[src/rtl/id_ex_stage.sv]
// rtl/id_ex_stage.sv - Decode to Execute/Memory pipeline register with Writeback forwarding
//
// Purpose:
//   Captures one decoded instruction per cycle and presents its operands and
//   controls to the combined Execute/Memory stage one cycle later. RAW hazards
//   are resolved by forwarding the Writeback result at two points. The first is
//   at capture, which covers a register-file write and read in the same cycle.
//   The second is on the outgoing operands, which covers a producer that is one
//   instruction ahead. Supports hold (stall from downstream) and flush (branch kill).
//
// Optional feature:
//   ID_EX_PERF_EN - adds perf_bubbles / perf_holds event counters.
//
// Ports:
//   clk, rst_n          clock, asynchronous active-low reset
//   id_*                decoded instruction fields from Decode
//   hold, flush         downstream stall, pipeline kill (flush wins)
//   wb_reg_write/rd/result  Writeback register-file write port (forwarding source)
//   SrcA, WriteData     forwarded operands A / B
//   ImmExt, ALUControl, funct3, ALUSrc, MemWrite  Execute/Memory controls
//   ex_valid, ex_reg_write, ex_mem_to_reg, ex_rd  instruction status to later stages
//   fwd_a, fwd_b        outgoing operand is taken from Writeback this cycle
//   perf_bubbles, perf_holds  (ID_EX_PERF_EN only) event counters

module id_ex_stage #(
   parameter int XLEN   = 32,
   parameter int REG_AW = 5
) (
   input  logic              clk,
   input  logic              rst_n,
   input  logic              id_valid,
   input  logic [REG_AW-1:0] id_rs1,
   input  logic [REG_AW-1:0] id_rs2,
   input  logic [REG_AW-1:0] id_rd,
   input  logic [XLEN-1:0]   id_rs1_val,
   input  logic [XLEN-1:0]   id_rs2_val,
   input  logic [XLEN-1:0]   id_imm,
   input  logic [2:0]        id_alu_ctrl,
   input  logic [2:0]        id_funct3,
   input  logic              id_mem_write,
   input  logic              id_alu_src,
   input  logic              id_reg_write,
   input  logic              id_mem_to_reg,
   input  logic              hold,
   input  logic              flush,
   input  logic              wb_reg_write,
   input  logic [REG_AW-1:0] wb_rd,
   input  logic [XLEN-1:0]   wb_result,
   output logic [XLEN-1:0]   SrcA,
   output logic [XLEN-1:0]   WriteData,
   output logic [XLEN-1:0]   ImmExt,
   output logic [2:0]        ALUControl,
   output logic [2:0]        funct3,
   output logic              ALUSrc,
   output logic              MemWrite,
   output logic              ex_valid,
   output logic              ex_reg_write,
   output logic              ex_mem_to_reg,
   output logic [REG_AW-1:0] ex_rd,
   output logic              fwd_a,
   output logic              fwd_b
`ifdef ID_EX_PERF_EN
   ,
   output logic [31:0]       perf_bubbles,
   output logic [31:0]       perf_holds
`endif
);

   logic              valid_q, valid_d;
   logic              reg_write_q, reg_write_d;
   logic              mem_to_reg_q, mem_to_reg_d;
   logic              mem_write_q, mem_write_d;
   logic              alu_src_q, alu_src_d;
   logic [2:0]        alu_ctrl_q, alu_ctrl_d;
   logic [2:0]        funct3_q, funct3_d;
   logic [REG_AW-1:0] rd_q, rd_d;
   logic [REG_AW-1:0] rs1_q, rs1_d;
   logic [REG_AW-1:0] rs2_q, rs2_d;
   logic [XLEN-1:0]   rs1_val_q, rs1_val_d;
   logic [XLEN-1:0]   rs2_val_q, rs2_val_d;
   logic [XLEN-1:0]   imm_q, imm_d;

   logic match_ex_rs1, match_ex_rs2, match_id_rs1, match_id_rs2;
   logic load_bubble;

   // x0 is hard-wired zero, so a write to it must never be forwarded.
   always_comb begin
      match_ex_rs1 = wb_reg_write && (wb_rd != '0) && (wb_rd == rs1_q);
      match_ex_rs2 = wb_reg_write && (wb_rd != '0) && (wb_rd == rs2_q);
      match_id_rs1 = wb_reg_write && (wb_rd != '0) && (wb_rd == id_rs1);
      match_id_rs2 = wb_reg_write && (wb_rd != '0) && (wb_rd == id_rs2);
   end

   assign load_bubble = flush || (!hold && !id_valid);

   always_comb begin
      valid_d      = valid_q;
      reg_write_d  = reg_write_q;
      mem_to_reg_d = mem_to_reg_q;
      mem_write_d  = mem_write_q;
      alu_src_d    = alu_src_q;
      alu_ctrl_d   = alu_ctrl_q;
      funct3_d     = funct3_q;
      rd_d         = rd_q;
      rs1_d        = rs1_q;
      rs2_d        = rs2_q;
      rs1_val_d    = rs1_val_q;
      rs2_val_d    = rs2_val_q;
      imm_d        = imm_q;
      if (load_bubble) begin
         valid_d      = 1'b0;
         reg_write_d  = 1'b0;
         mem_to_reg_d = 1'b0;
         mem_write_d  = 1'b0;
         alu_src_d    = 1'b0;
         alu_ctrl_d   = '0;
         funct3_d     = '0;
         rd_d         = '0;
         rs1_d        = '0;
         rs2_d        = '0;
         rs1_val_d    = '0;
         rs2_val_d    = '0;
         imm_d        = '0;
      end else if (hold) begin
         // The producer may leave Writeback while we stall, so latch its value now.
         if (match_ex_rs1) rs1_val_d = wb_result;
         if (match_ex_rs2) rs2_val_d = wb_result;
      end else begin
         valid_d      = 1'b1;
         reg_write_d  = id_reg_write;
         mem_to_reg_d = id_mem_to_reg;
         mem_write_d  = id_mem_write;
         alu_src_d    = id_alu_src;
         alu_ctrl_d   = id_alu_ctrl;
         funct3_d     = id_funct3;
         rd_d         = id_rd;
         rs1_d        = id_rs1;
         rs2_d        = id_rs2;
         // Register file read in the same cycle as its write returns stale data.
         rs1_val_d    = match_id_rs1 ? wb_result : id_rs1_val;
         rs2_val_d    = match_id_rs2 ? wb_result : id_rs2_val;
         imm_d        = id_imm;
      end
   end

   always_ff @(posedge clk or negedge rst_n) begin
      if (!rst_n) begin
         valid_q      <= 1'b0;
         reg_write_q  <= 1'b0;
         mem_to_reg_q <= 1'b0;
         mem_write_q  <= 1'b0;
         alu_src_q    <= 1'b0;
         alu_ctrl_q   <= '0;
         funct3_q     <= '0;
         rd_q         <= '0;
         rs1_q        <= '0;
         rs2_q        <= '0;
         rs1_val_q    <= '0;
         rs2_val_q    <= '0;
         imm_q        <= '0;
      end else begin
         valid_q      <= valid_d;
         reg_write_q  <= reg_write_d;
         mem_to_reg_q <= mem_to_reg_d;
         mem_write_q  <= mem_write_d;
         alu_src_q    <= alu_src_d;
         alu_ctrl_q   <= alu_ctrl_d;
         funct3_q     <= funct3_d;
         rd_q         <= rd_d;
         rs1_q        <= rs1_d;
         rs2_q        <= rs2_d;
         rs1_val_q    <= rs1_val_d;
         rs2_val_q    <= rs2_val_d;
         imm_q        <= imm_d;
      end
   end

   // Forward onto both operands regardless of ALUSrc: WriteData also feeds stores.
   assign SrcA          = match_ex_rs1 ? wb_result : rs1_val_q;
   assign WriteData     = match_ex_rs2 ? wb_result : rs2_val_q;
   assign fwd_a         = match_ex_rs1 && valid_q;
   assign fwd_b         = match_ex_rs2 && valid_q;
   assign ImmExt        = imm_q;
   assign ALUControl    = alu_ctrl_q;
   assign funct3        = funct3_q;
   assign ALUSrc        = alu_src_q;
   assign MemWrite      = mem_write_q && valid_q;
   assign ex_valid      = valid_q;
   assign ex_reg_write  = reg_write_q;
   assign ex_mem_to_reg = mem_to_reg_q;
   assign ex_rd         = rd_q;

`ifdef ID_EX_PERF_EN
   logic [31:0] perf_bubbles_q, perf_bubbles_d;
   logic [31:0] perf_holds_q, perf_holds_d;

   always_comb begin
      perf_bubbles_d = perf_bubbles_q + {31'd0, load_bubble};
      perf_holds_d   = perf_holds_q + {31'd0, (hold && !flush)};
   end

   always_ff @(posedge clk or negedge rst_n) begin
      if (!rst_n) begin
         perf_bubbles_q <= '0;
         perf_holds_q   <= '0;
      end else begin
         perf_bubbles_q <= perf_bubbles_d;
         perf_holds_q   <= perf_holds_d;
      end
   end

   assign perf_bubbles = perf_bubbles_q;
   assign perf_holds   = perf_holds_q;
`endif

endmodule

[config.mk]
export PLATFORM = ihp-sg13g2
export DESIGN_NAME = id_ex_stage
export DESIGN_NICKNAME = d
export VERILOG_FILES = /design/src/rtl/id_ex_stage.sv
export SDC_FILE = /design/constraint.sdc
export NUM_CORES = 1
export LEC_CHECK = 0
export BUFFER_PORTS_ARGS = -buffer_cell sg13g2_buf_2
export CAP_MARGIN = 20
export CORE_ASPECT_RATIO = 1.1
export CORE_UTILIZATION = 54
export DETAILED_ROUTE_END_ITERATION = 10
export PLACE_DENSITY = 0.86
export SYNTH_ARGS = -nofsm -noshare
export SYNTH_HDL_FRONTEND = slang
export SYNTH_SLANG_ARGS = --single-unit
[constraint.sdc]
create_clock -name clk -period 1.5 [get_ports clk]
set_input_delay 0.3 -clock clk [delete_from_list [all_inputs] [get_ports clk]]
set_output_delay 0.3 -clock clk [all_outputs]
set_load 0.02 [all_outputs]
Word level (Yosys, flattened, before mapping)
Index checks and enable logic that the tools add are counted.
Widths: inputs -> output; s select.
{"block": "classes", "shift": 0, "mul": 0, "n_div": 0, "n_addsub": 0, "eq_ne": 5, "order_cmp": 0, "bitwise_logic": 0, "mux": 30, "n_reduce_logical": 13}
{"operator": "$mux 32", "count": 10}
{"operator": "$mux 5", "count": 6}
{"operator": "$eq 5x5->1", "count": 4}
{"operator": "$mux 3", "count": 4}
{"operator": "$mux 1", "count": 10}
{"operator": "$logic_and 1x1->1", "count": 9}
{"operator": "$reduce_bool 5->1", "count": 1}
{"operator": "$logic_not 1->1", "count": 2}
{"operator": "$ne 2x1->1 const B", "count": 1}
{"operator": "$logic_or 1x1->1", "count": 1}
{"block": "word_totals", "output_inout_bits": 114, "n_memories": 0, "ramBits": 0, "word_cells": 61, "regBits": 122, "latchBits": 0, "mem_bits_ro": 0, "in_bits": 164}

Depth between registers and ports, before layout
Gate-level depths: netlist of the first run.
{"block": "logic_depth", "word_depth": 6, "depth_mapped": 8, "mapped_depth_nobuf": 4}

Least setup slack after synthesis of the first run
OpenSTA, ideal clock, no wires.
{"block": "synth_path", "kind": "input port to output port", "start": "input wb_rd[0]", "end": "output SrcA[0]", "setup_slack_ns": 0.010, "t_arrival_ns": 1.190, "n_path_buf": 3, "required_ns": 1.200, "cell_stages": 7, "path_cell_list": "buf_16 > nor4_2 > a221oi_1 > buf_4 > nand2_2 > buf_8 > mux2_1"}
{"block": "synth_between", "elab_chain_len": 4}
{"item": "from (decl)", "line": "47", "rtl": "input logic [REG_AW-1:0] wb_rd,"}
{"item": "$reduce_bool 5->1", "line": "88", "rtl": "match_ex_rs1 = wb_reg_write && (wb_rd != '0) && (wb_rd == rs1_q);"}
{"item": "$logic_and 1x1->1", "line": "88"}
{"item": "$logic_and 1x1->1 *", "line": "88"}
{"item": "$mux 32 *"}
{"item": "to (decl)", "line": "49", "rtl": "output logic [XLEN-1:0] SrcA,"}
Every way passes the cells marked *; elsewhere a longest branch is shown, timed or not.

Final worst setup path of the first run
{"block": "layout_path", "start": "register rs2_q[2]", "end": "output WriteData[13]"}
{"block": "layout_between", "elab_chain_len": 3}
{"item": "from (decl)", "line": "78", "rtl": "logic [REG_AW-1:0] rs2_q, rs2_d;"}
{"item": "from (signal assigned)", "line": "171", "rtl": "rs2_q <= rs2_d;"}
{"item": "$eq 5x5->1", "line": "89", "rtl": "match_ex_rs2 = wb_reg_write && (wb_rd != '0) && (wb_rd == rs2_q);"}
{"item": "$logic_and 1x1->1", "line": "89"}
{"item": "$mux 32"}
{"item": "to (decl)", "line": "50", "rtl": "output logic [XLEN-1:0] WriteData,"}
No other way between the ends.

==> impl_metrics.tcl, run 1 <==
set metrics [dict create \
    cts_tree "built" \
    grt_first_pass_wirelength_um 65860 \
    slowest_delay_ns 0.19 \
    worst-setup-path-type "register to output port" \
    hold_path.class "input pin to register" \
    cap_viol_max_count 0 \
    min-delay-start "id_rd[2]" \
    ys_seq_area_share_pct 38.93 \
    ant_nets 0 \
    fin_ws_ns -0.3193 \
    grt_usage_pct 13.63 \
    first_pass_iters 5 \
    synth_area_um2 15350 \
    leakage_nw 631.0 \
    stdcell_count 1414 \
    cts_num_sinks 122 \
    r2r_cells 7 \
    area_growth_pct 38.80 \
    clk_pin_slew_worst_paths_ns 0.02 \
    synth_top_area_cell "dfrbpq_1" \
    violations "fanout limit, setup timing" \
    multi_input_area_um2 7325 \
    wl_um 44070 \
    core_area_um2 27880 \
    crit_fanout 8 \
    vias 9614 \
    crit_start "rs2_q[2]$_DFFE_PN0P_" \
    grt_pass1_vias 9299 \
    layout_commonest_cell "buf_2" \
    ios 278 \
    mostFrequentLayoutCells "284 x buf_2, 256 x nand4_1, 183 x buf_1, 129 x a21o_1, 117 x dfrbpq_1" \
    cts_buffers 49 \
    htree_levels 5 \
    hold_depth 3 \
    floorplan.die.height_um 211.9 \
    n_fill_cell 1121 \
    fin_hold_ws_ns 0.1270 \
    place.gp.congestion 0.6058 \
    p_per_area_nw_per_um2 488.5 \
    drcViolationCount 0 \
    port_buffers 277 \
    place_inst 1348 \
    seq_area_um2 5986 \
    n_tap_cell 0 \
    yosys_warnings 1 \
    relSlewSlack_pct 90.67 \
    yosys.area.top_type_share_pct 38.93 \
    fin_crit_sh_pct 121.3 \
    placementRows 46 \
    ir_drop_mv 10.79 \
    worstPathArrival_ns 1.52 \
    regToRegStartpoint "rs1_q[4]$_DFFE_PN0P_" \
    die-width_um 195.8 \
    via_per_inst 6.799 \
    clockBufferDepth 3 \
    finalSetupViolations 65 \
    end_kind "output port" \
    die_area_um2 41470 \
    cp_slowest_cell "dfrbpq_2" \
    skew_ns 0.005587 \
    status "finished, violations left" \
    cp_cell_sequence "or2_1 > a221oi_1 > buf_2 > nand2_2 > buf_16 > buf_16 > mux2_1 > buf_2" \
    initial_core_util_pct 55.08 \
    post_synth_num_cell_types 27 \
    ff2ff_setup_slack_ns 0.11 \
    wire_per_inst_um 31.16 \
    num-nets-final 1574 \
    period_needed_ns 1.819 \
    drive_above_1_share_pct 31.90 \
    clk-insertion-delay-late_ns 0.37 \
    hpwl_um 33690 \
    fmax_mhz 549.7 \
    tightestPinTransition_ns 0.2340 \
    dp_slack_ns -0.1884 \
    ys_seq_elements 122 \
    syn_nets 1089 \
    fanout_violations 1 \
    drv_slew 0 \
    cts_root_buf "buf_8" \
    synth_area_leaders "dfrbpq_1 39%, nand4_1 18%, a21o_1 11%, mux2_1 7.1%, a22oi_1 4.0%" \
    antenna_cells 0 \
    grt_max_degree 17 \
    hold_viol_final 0 \
    grt.overflow.total 0 \
    rsz0062_at_grt "true" \
    crit_path_start_kind "register" \
    antenna_found_initial 0 \
    postSynthCellCount 925 \
    syn-mean-instance-area_um2 16.60 \
    required_ns 1.20 \
    drt_iter0_drc 902 \
]
[power by group]
part | switching (W) | internal (W)
Sequential | 0.0000507 | 0.00457
Clock | 0.00133 | 0.00317
Combinational | 0.000694 | 0.000600
Total | 0.00207 | 0.00834
[stage by stage]
step	power [W]	setup TNS [ns]	cell area [um2]	util, %
5_1_grt	0.01067	-24.54	21310	76.44
2_1_floorplan	0.005283	0	15350	-
4_1_cts	0.01036	-19.82	21100	75.69
3_3_place_gp	0.005766	-10.34	18790	67.39
3_5_place_dp	0.005799	-14.12	18800	67.44
6_report	0.01041	-17.50	21310	76.44
[Yosys cell counts]
library cell	count
nand4_1	256
a21o_1	129
dfrbpq_1	122
nand2_1	68
inv_1	60
mux2_1	60
buf_1	58
a22oi_1	57
buf_2	31
xor2_1	18
buf_8	14
buf_16	13
buf_4	9
nor4_2	5
a221oi_1	4
mux2_2	4
or2_1	3
nand2_2	2
nand3_1	2
nor2_1	2
nor4_1	2
a21oi_1	1
and2_1	1
and3_1	1
inv_2	1
nor2b_1	1
or2_2	1
[metal layers]
metal | up-vias | routed length [um] | global-route usage (%)
Metal5 | - | 108 | 0
Metal4 | 10 | 2986 | 0.5605
Metal3 | 507 | 19240 | 21.12
Metal2 | 4514 | 21730 | 34.43
Metal1 | 4583 | - | -
[final timing paths]
kind,end
setup / recovery,WriteData[13]
hold / removal,ex_rd[2]$_DFFE_PN0P_
setup reg to reg,rs1_val_q[12]$_DFF_PN0_
hold reg to reg,funct3[1]$_DFFE_PN0P_
max in group asynchronous,rs1_q[4]$_DFFE_PN0P_
min in group asynchronous,ImmExt[6]$_DFFE_PN0P_
[critical path, delay by kind of cell, from the launching register on]
family / cells / cell delay [ns]
multiplexers: 1 / 0.14
AO/OA/AOI/OAI: 1 / 0.19
AND/OR/NAND/NOR: 2 / 0.19
buffers and inverters: 4 / 0.44
flip-flops: 1 / 0.19
[cell type report]
type,instances,share of cell area (%)
flip-flops and latches,122,28.09
inverters,61,1.567
repair buffers,559,28.76
clock inverters,6,0.1533
clock buffers,49,7.058
multi-input cells,617,34.37
[logic make-up (layout without fill, tap and decap cells)]
family	after synthesis	count (layout)	share of synthesized area (%)
compound gates	191	191	15.14
xor+xnor	18	18	1.702
buf+inv	186	675	13.59
flops	122	122	38.93
mux	64	64	7.612
simple gates	344	344	23.02
[timing repair]
action | CTS | global route
setup buffers | 18 | 9
setup endpoints to repair | 66 | 130
gates resized for setup | 84 | 38
pin swaps | 5 | 7
hold buffers | 0 | 0
No activity file was read; power rests on OpenSTA's default activity.
==> run 2: changes to the inputs <==
==> config.mk (replaced) <==
export PLATFORM = ihp-sg13g2
export DESIGN_NAME = id_ex_stage
export DESIGN_NICKNAME = d
export VERILOG_FILES = /design/src/rtl/id_ex_stage.sv
export SDC_FILE = /design/constraint.sdc
export NUM_CORES = 1
export LEC_CHECK = 0
export CAP_MARGIN = 20
export CORE_ASPECT_RATIO = 1.1
export CORE_UTILIZATION = 63
export DETAILED_ROUTE_END_ITERATION = 10
export DONT_BUFFER_PORTS = 1
export PLACE_DENSITY = 0.84
export SYNTH_ARGS = -nofsm -noshare
export SYNTH_HDL_FRONTEND = slang
export SYNTH_SLANG_ARGS = --single-unit
==> run 2 against run 1 <==
The run still ends with fanout limit, setup timing unresolved. Flip-flop and latch count unchanged. Critical path type unchanged. Via count is 12% lower. Clock skew is 0.00098 ns lower. Utilization is 0.47 points lower. Wire length fell by 8.1%. Fmax is 5.9% higher. Worst setup slack better by 0.10 ns. Global-route usage is 0.79 points higher. Clock-buffer cell count did not move.
==> impl_metrics.tcl, run 2 (synthesis gave the netlist of run 1 again) <==
set metrics [dict create \
    die-width_um 183.8 \
    clk_pin_slew_worst_paths_ns 0.03 \
    floorplan.die.height_um 198.7 \
    grt_pass1_vias 8111 \
    fin_hold_ws_ns 0.04683 \
    period_needed_ns 1.718 \
    fin_ws_ns -0.2178 \
    cts_num_sinks 122 \
    area_growth_pct 16.52 \
    antenna_found_initial 0 \
    drt_iter0_drc 861 \
    layout_commonest_cell "nand4_1" \
    r2r_cells 9 \
    vias 8500 \
    multi_input_area_um2 7417 \
    relSlewSlack_pct 90.82 \
    place.gp.congestion 0.6099 \
    die_area_um2 36540 \
    grt_first_pass_wirelength_um 60390 \
    port_buffers 0 \
    hold_path.class "input pin to async pin" \
    hpwl_um 29680 \
    end_kind "output port" \
    holdBufCountCts 0 \
    p_per_area_nw_per_um2 554.0 \
    mostFrequentLayoutCells "256 x nand4_1, 140 x buf_1, 129 x a21o_1, 118 x dfrbpq_1, 70 x buf_8" \
    core_area_um2 23550 \
    swShare_pct 18.50 \
    drive_above_1_share_pct 19.81 \
    first_pass_iters 5 \
    ff2ff_setup_slack_ns 0.02 \
    cts_root_buf "buf_8" \
    reg2reg_to "rs2_val_q[10]$_DFF_PN0_" \
    grt_max_degree 123 \
    cts_buffers 49 \
    skew_ns 0.004605 \
    drv_slew 0 \
    hold_viol_final 0 \
    violations "fanout limit, setup timing" \
    n_tap_cell 0 \
    fin_util_pct 75.97 \
    drcViolationCount 0 \
    grt_usage_pct 14.42 \
    ios 278 \
    seq_area_um2 5984 \
    cts_tree "built" \
    tightestPinTransition_ns 0.2301 \
    fanout_violations 1 \
    worst-setup-path-type "register to output port" \
    initial_core_util_pct 65.20 \
    fin_crit_sh_pct 114.5 \
    p_seq_share_pct 47.0 \
    grt.overflow.total 0 \
    combPwrFrac_pct 8.1 \
    cap_viol_max_count 0 \
    clockBufferDepth 3 \
    fmax_mhz 582.1 \
    leakage_nw 514.3 \
    num-nets-final 1240 \
    p_switching_w 0.001834 \
    p_total_w 0.009912 \
    finalSetupViolations 65 \
    wire_per_inst_um 37.48 \
    crit_fanout 5 \
    crit_path_start_kind "register" \
    power.share.clock_pct 44.9 \
    power.internal_w 0.008077 \
    htree_levels 5 \
    required_ns 1.20 \
    rsz0062_at_grt "true" \
    clk-insertion-delay-late_ns 0.36 \
    ant_nets 0 \
    status "finished, violations left" \
    via_per_inst 7.870 \
    regToRegStartpoint "rs2_q[4]$_DFFE_PN0P_" \
    ir_drop_mv 20.09 \
    antenna_cells 0 \
    placementRows 42 \
    worstPathArrival_ns 1.42 \
    n_fill_cell 938 \
    dp_slack_ns -0.02921 \
    wl_um 40470 \
]
-- run 2: area by class of cell --
cell class                 instances  share of cell area (%)
clock buffer                      49                   8.408
clock inverter                     6                  0.1826
inverter                          61                   1.866
multi-input combinational        617                   41.46
sequential                       122                   33.45
timing repair buffer             225                   14.63
-- run 2: layer usage --
metal	up-vias	routed length [um]	global-route usage (%)
Metal2	4051	18300	34.66
Metal5	-	109	0
Metal1	3898	-	-
Metal3	539	18200	22.19
Metal4	12	3859	2.421
-- run 2: how the worst max path moves through the flow --
stage / startpoint / end / slack [ns] / cells past startpoint
5_1_grt: rs2_q[1]$_DFFE_PN0P_ / WriteData[14] / -0.29 / 6
3_5_place_dp: wb_rd[0] / rs1_val_q[3]$_DFF_PN0_ / -0.03 / 8
2_1_floorplan: wb_rd[0] / SrcA[0] / 0.01 / 7
3_3_place_gp: wb_rd[4] / rs1_val_q[15]$_DFF_PN0_ / 0.04 / 7
6_report: rs2_q[4]$_DFFE_PN0P_ / WriteData[16] / -0.22 / 6
4_1_cts: rs1_q[4]$_DFFE_PN0P_ / SrcA[21] / -0.21 / 6
-- run 2: power by group through the flow --
| stage | Clock, W | Sequential (W) | Combinational, W |
|---|---|---|---|
| after global placement | 0 | 0.00469 | 0.000681 |
| after floorplan | 0 | 0.00466 | 0.000620 |
| after global routing | 0.00463 | 0.00466 | 0.000857 |
| final | 0.00445 | 0.00466 | 0.000802 |
| after detailed placement | 0 | 0.00468 | 0.000702 |
| after CTS | 0.00446 | 0.00466 | 0.000769 |
-- run 2: per-stage QoR --
stage	instances	setup TNS (ns)	instance area, um2
after global placement	1002	0	15600
final	1080	-11.73	17890
after CTS	1084	-12.94	17740
after detailed placement	1004	-0.07871	15620
after global routing	1080	-17.47	17890
after floorplan	925	0	15350
-- run 2: worst max-delay path: stages, from the launching register on --
cell      delay, ns
dfrbpq_1       0.19
xor2_1         0.13
nor4_2         0.19
nand2_2        0.15
buf_8          0.13
buf_16         0.08
mux2_2         0.18
-- run 2: timing repair --
action / 4_1_cts / 5_1_grt
pin swaps: 12 / 10
gates cloned: 0 / 0
gates resized for setup: 114 / 19
setup endpoints to repair: 66 / 129
setup buffers: 25 / 9
==> run 3: changes to the inputs <==
==> config.mk (replaced) <==
export PLATFORM = ihp-sg13g2
export DESIGN_NAME = id_ex_stage
export DESIGN_NICKNAME = d
export VERILOG_FILES = /design/src/rtl/id_ex_stage.sv
export SDC_FILE = /design/constraint.sdc
export NUM_CORES = 1
export LEC_CHECK = 0
export ABC_AREA = 1
export BUFFER_PORTS_ARGS = -buffer_cell sg13g2_buf_1
export CAP_MARGIN = 20
export CORE_ASPECT_RATIO = 1.1
export CORE_UTILIZATION = 57
export DETAILED_ROUTE_END_ITERATION = 10
export PLACE_DENSITY = 0.91
export SYNTH_ARGS = -nofsm -noshare
export SYNTH_HDL_FRONTEND = slang
export SYNTH_SLANG_ARGS = --single-unit
==> constraint.sdc (replaced) <==
create_clock -name clk -period 2 [get_ports clk]
set_input_delay 0.4 -clock clk [delete_from_list [all_inputs] [get_ports clk]]
set_output_delay 0.4 -clock clk [all_outputs]
set_load 0.02 [all_outputs]
==> run 3 against run 2 <==
The flow finishes with violations (fanout limit). Clock power down 25%. Wire length fell by 12%. Die area rose by 1.8%. Non-clock buffer count is 215 higher. Sequential share of layout area shrank 0.60 points. Worst setup slack better by 0.29 ns. Critical path type is now input pin to output port. Largest cell class unchanged. Largest power group unchanged.
==> impl_metrics.tcl, run 3 <==
set metrics [dict create \
    grt_first_pass_wirelength_um 54500 \
    initial_core_util_pct 58.33 \
    tightestPinTransition_ns 0.3159 \
    status "finished, violations left" \
    tns_ns 0 \
    postPlaceCellArea_um2 16530 \
    end_kind "output port" \
    ant_nets 0 \
    worst-setup-path-type "input pin to output port" \
    core_area_um2 24340 \
    grt_max_degree 17 \
    cp_slowest_cell "nor2b_2" \
    ir_drop_mv 13.59 \
    crit_path_start_kind "input pin" \
    drv_slew 0 \
    relSlewSlack_pct 87.40 \
    n_fill_cell 1072 \
    wl_metal4_um 1813 \
    synthTopCellsByCount "260 x nand3_1, 159 x inv_1, 127 x nand2_1, 122 x dfrbpq_1" \
    n_tap_cell 0 \
    critPathTopFamily "simple AND/OR/NAND/NOR gates" \
    crit_fanout 8 \
    floorplan.die.height_um 200.5 \
    fin_crit_sh_pct 96.51 \
    required_ns 1.60 \
    dp_slack_ns 0.01106 \
    leakage_nw 530.4 \
    wl_um 35770 \
    cts_num_sinks 122 \
    vias 8152 \
    cts_root_buf "buf_8" \
    clk_pin_slew_worst_paths_ns 0.02 \
    worstPathArrival_ns 1.53 \
    drive_above_1_share_pct 14.16 \
    ys_seq_area_share_pct 42.10 \
    hold_path.class "input pin to register" \
    cp_common_cell "buf_1" \
    hpwl_um 28490 \
    skew_ns 0.006039 \
    syn-mean-instance-area_um2 13.78 \
    area_growth_pct 28.17 \
    seq_area_um2 5977 \
    mostFrequentLayoutCells "373 x buf_1, 260 x nand3_1, 165 x inv_1, 127 x nand2_1, 122 x dfrbpq_1" \
    rsz0062_at_grt "true" \
    htree_levels 5 \
    die_area_um2 37190 \
    path_depth 10 \
    drt-metal2-wl_um 17860 \
    min-delay-start "id_alu_ctrl[0]" \
    die-width_um 185.5 \
    postSynthCellCount 1030 \
    first_pass_iters 5 \
    ios 278 \
    cts_buffers 49 \
    cap_viol_max_count 0 \
    synthFlopType "dfrbpq_1" \
    drt_iter0_drc 622 \
    ff2ff_setup_slack_ns 0.77 \
    synth_top_area_cell "dfrbpq_1" \
    layout_commonest_cell "buf_1" \
    hold_viol_final 0 \
    fanout_violations 1 \
    synth.most_common_cell "nand3_1" \
    crit_start "wb_rd[0]" \
    place_inst 1388 \
    antenna_found_initial 0 \
    reg2reg_to "rs2_val_q[16]$_DFF_PN0_" \
    fin_util_pct 74.75 \
    regToRegStartpoint "rs2_q[1]$_DFFE_PN0P_" \
    yosys.area.top_type_share_pct 42.10 \
    synth_area_leaders "dfrbpq_1 42%, nand3_1 17%, nand2_1 6.5%, inv_1 6.1%, nand2_2 4.9%" \
    antenna_cells 0 \
    wl_metal3_um 16090 \
    finalSetupViolations 0 \
    r2r_cells 9 \
    crit_end "WriteData[23]" \
    cts_tree "built" \
    grt_usage_pct 12.69 \
    via_per_inst 5.630 \
    fin_ws_ns 0.06973 \
    drcViolationCount 0 \
    slowest_delay_ns 0.16 \
    hold_depth 3 \
    stdcell_area_um2 18200 \
    holdBufCountCts 0 \
    syn_nets 1194 \
    p_per_area_nw_per_um2 419.2 \
    num-nets-final 1608 \
    wire_per_inst_um 24.70 \
    clockBufferDepth 3 \
    clk-insertion-delay-late_ns 0.36 \
    post_synth_num_cell_types 21 \
    cp_cell_sequence "buf_1 > xnor2_1 > nand3_1 > nor2b_2 > nand2_2 > buf_4 > buf_1 > nand2b_1 > and2_1 > buf_2" \
    grt.overflow.total 0 \
    synth_area_um2 14200 \
    stdcell_count 1448 \
    period_needed_ns 1.930 \
    yosys_warnings 1 \
    place.gp.congestion 0.6166 \
    ys_seq_elements 122 \
    fmax_mhz 518.1 \
    port_buffers 277 \
    violations "fanout limit" \
    multi_input_area_um2 6209 \
    placementRows 43 \
    grt_pass1_vias 8107 \
    critPathBufInv 4 \
]
[run 3: cell types whose count changed after synthesis, moves of 59 or more]
cell	change
nand3_1	+258
inv_1	+99
a21o_1	-128
nand2_1	+59
nand2_2	+62
and2_1	+63
nand4_1	-256
mux2_1	-60
[run 3: through the flow]
step | total power [W] | hold slack, ns
finish | 0.007628 | 0.2102
CTS | 0.007621 | 0.1879
detailed placement | 0.004292 | 0.2806
global placement | 0.004272 | 0.2756
floorplan | 0.003985 | 0.2680
global route | 0.007843 | 0.1866
[run 3: worst register-to-register path, stage by stage (launching register included)]
cell and delay (ns):
dfrbpq_1 0.21, xnor2_1 0.11, nand3_1 0.10, nor2b_2 0.16
nand2_2 0.13, buf_1 0.11, buf_4 0.12, nand2b_2 0.05
nand3_1 0.08, nand2_1 0.05
[run 3: timing repair]
| action | in CTS | in global routing |
|---|---|---|
| endpoints found under the setup margin | 2 | 52 |
| setup buffers | 1 | 4 |
| endpoints found under the hold margin | 0 | 0 |
| gates resized for setup | 0 | 33 |
| pin swaps | 0 | 6 |
| cloned | 0 | 0 |
[run 3: cell type report]
cell class              count  area share (%)
multi-input cells         672           34.12
flip-flops and latches    122           32.84
repair buffers            440           19.83
clock buffers              49           8.266
inverters                 159           4.756
clock inverters             6          0.1795
[run 3: report_power, final]
group	switching [W]	internal, W
sequential	0.0000335	0.00347
clock	0.000964	0.00237
combinational	0.000470	0.000317
total	0.00147	0.00616
[run 3: cell families (layout without fill, tap and decap cells)]
| kind of cell | Yosys count | after routing | synth area share (%) |
|---|---|---|---|
| AND/OR/NAND/NOR | 592 | 592 | 37.79 |
| XOR/XNOR | 20 | 20 | 2.045 |
| AO/OA/AOI/OAI | 60 | 60 | 3.859 |
| flip-flops | 122 | 122 | 42.10 |
| buffers and inverters | 236 | 654 | 14.21 |
[run 3: worst min-delay path by stage]
| stage | to | slack [ns] |
|---|---|---|
| 6_report | ALUControl[0]$_DFFE_PN0P_ | 0.21 |
| 5_1_grt | ImmExt[15]$_DFFE_PN0P_ | 0.19 |
| 4_1_cts | ALUControl[0]$_DFFE_PN0P_ | 0.19 |
| 3_5_place_dp | ex_rd[0]$_DFFE_PN0P_ | 0.28 |
| 3_3_place_gp | ALUControl[1]$_DFFE_PN0P_ | 0.28 |
| 2_1_floorplan | mem_write_q$_DFFE_PN0P_ | 0.27 |
[run 3: routing by layer]
layer,up-vias,global-route usage [%]
Metal5,-,0
Metal1,4168,-
Metal4,2,0.4347
Metal3,339,20.19
Metal2,3643,31.28
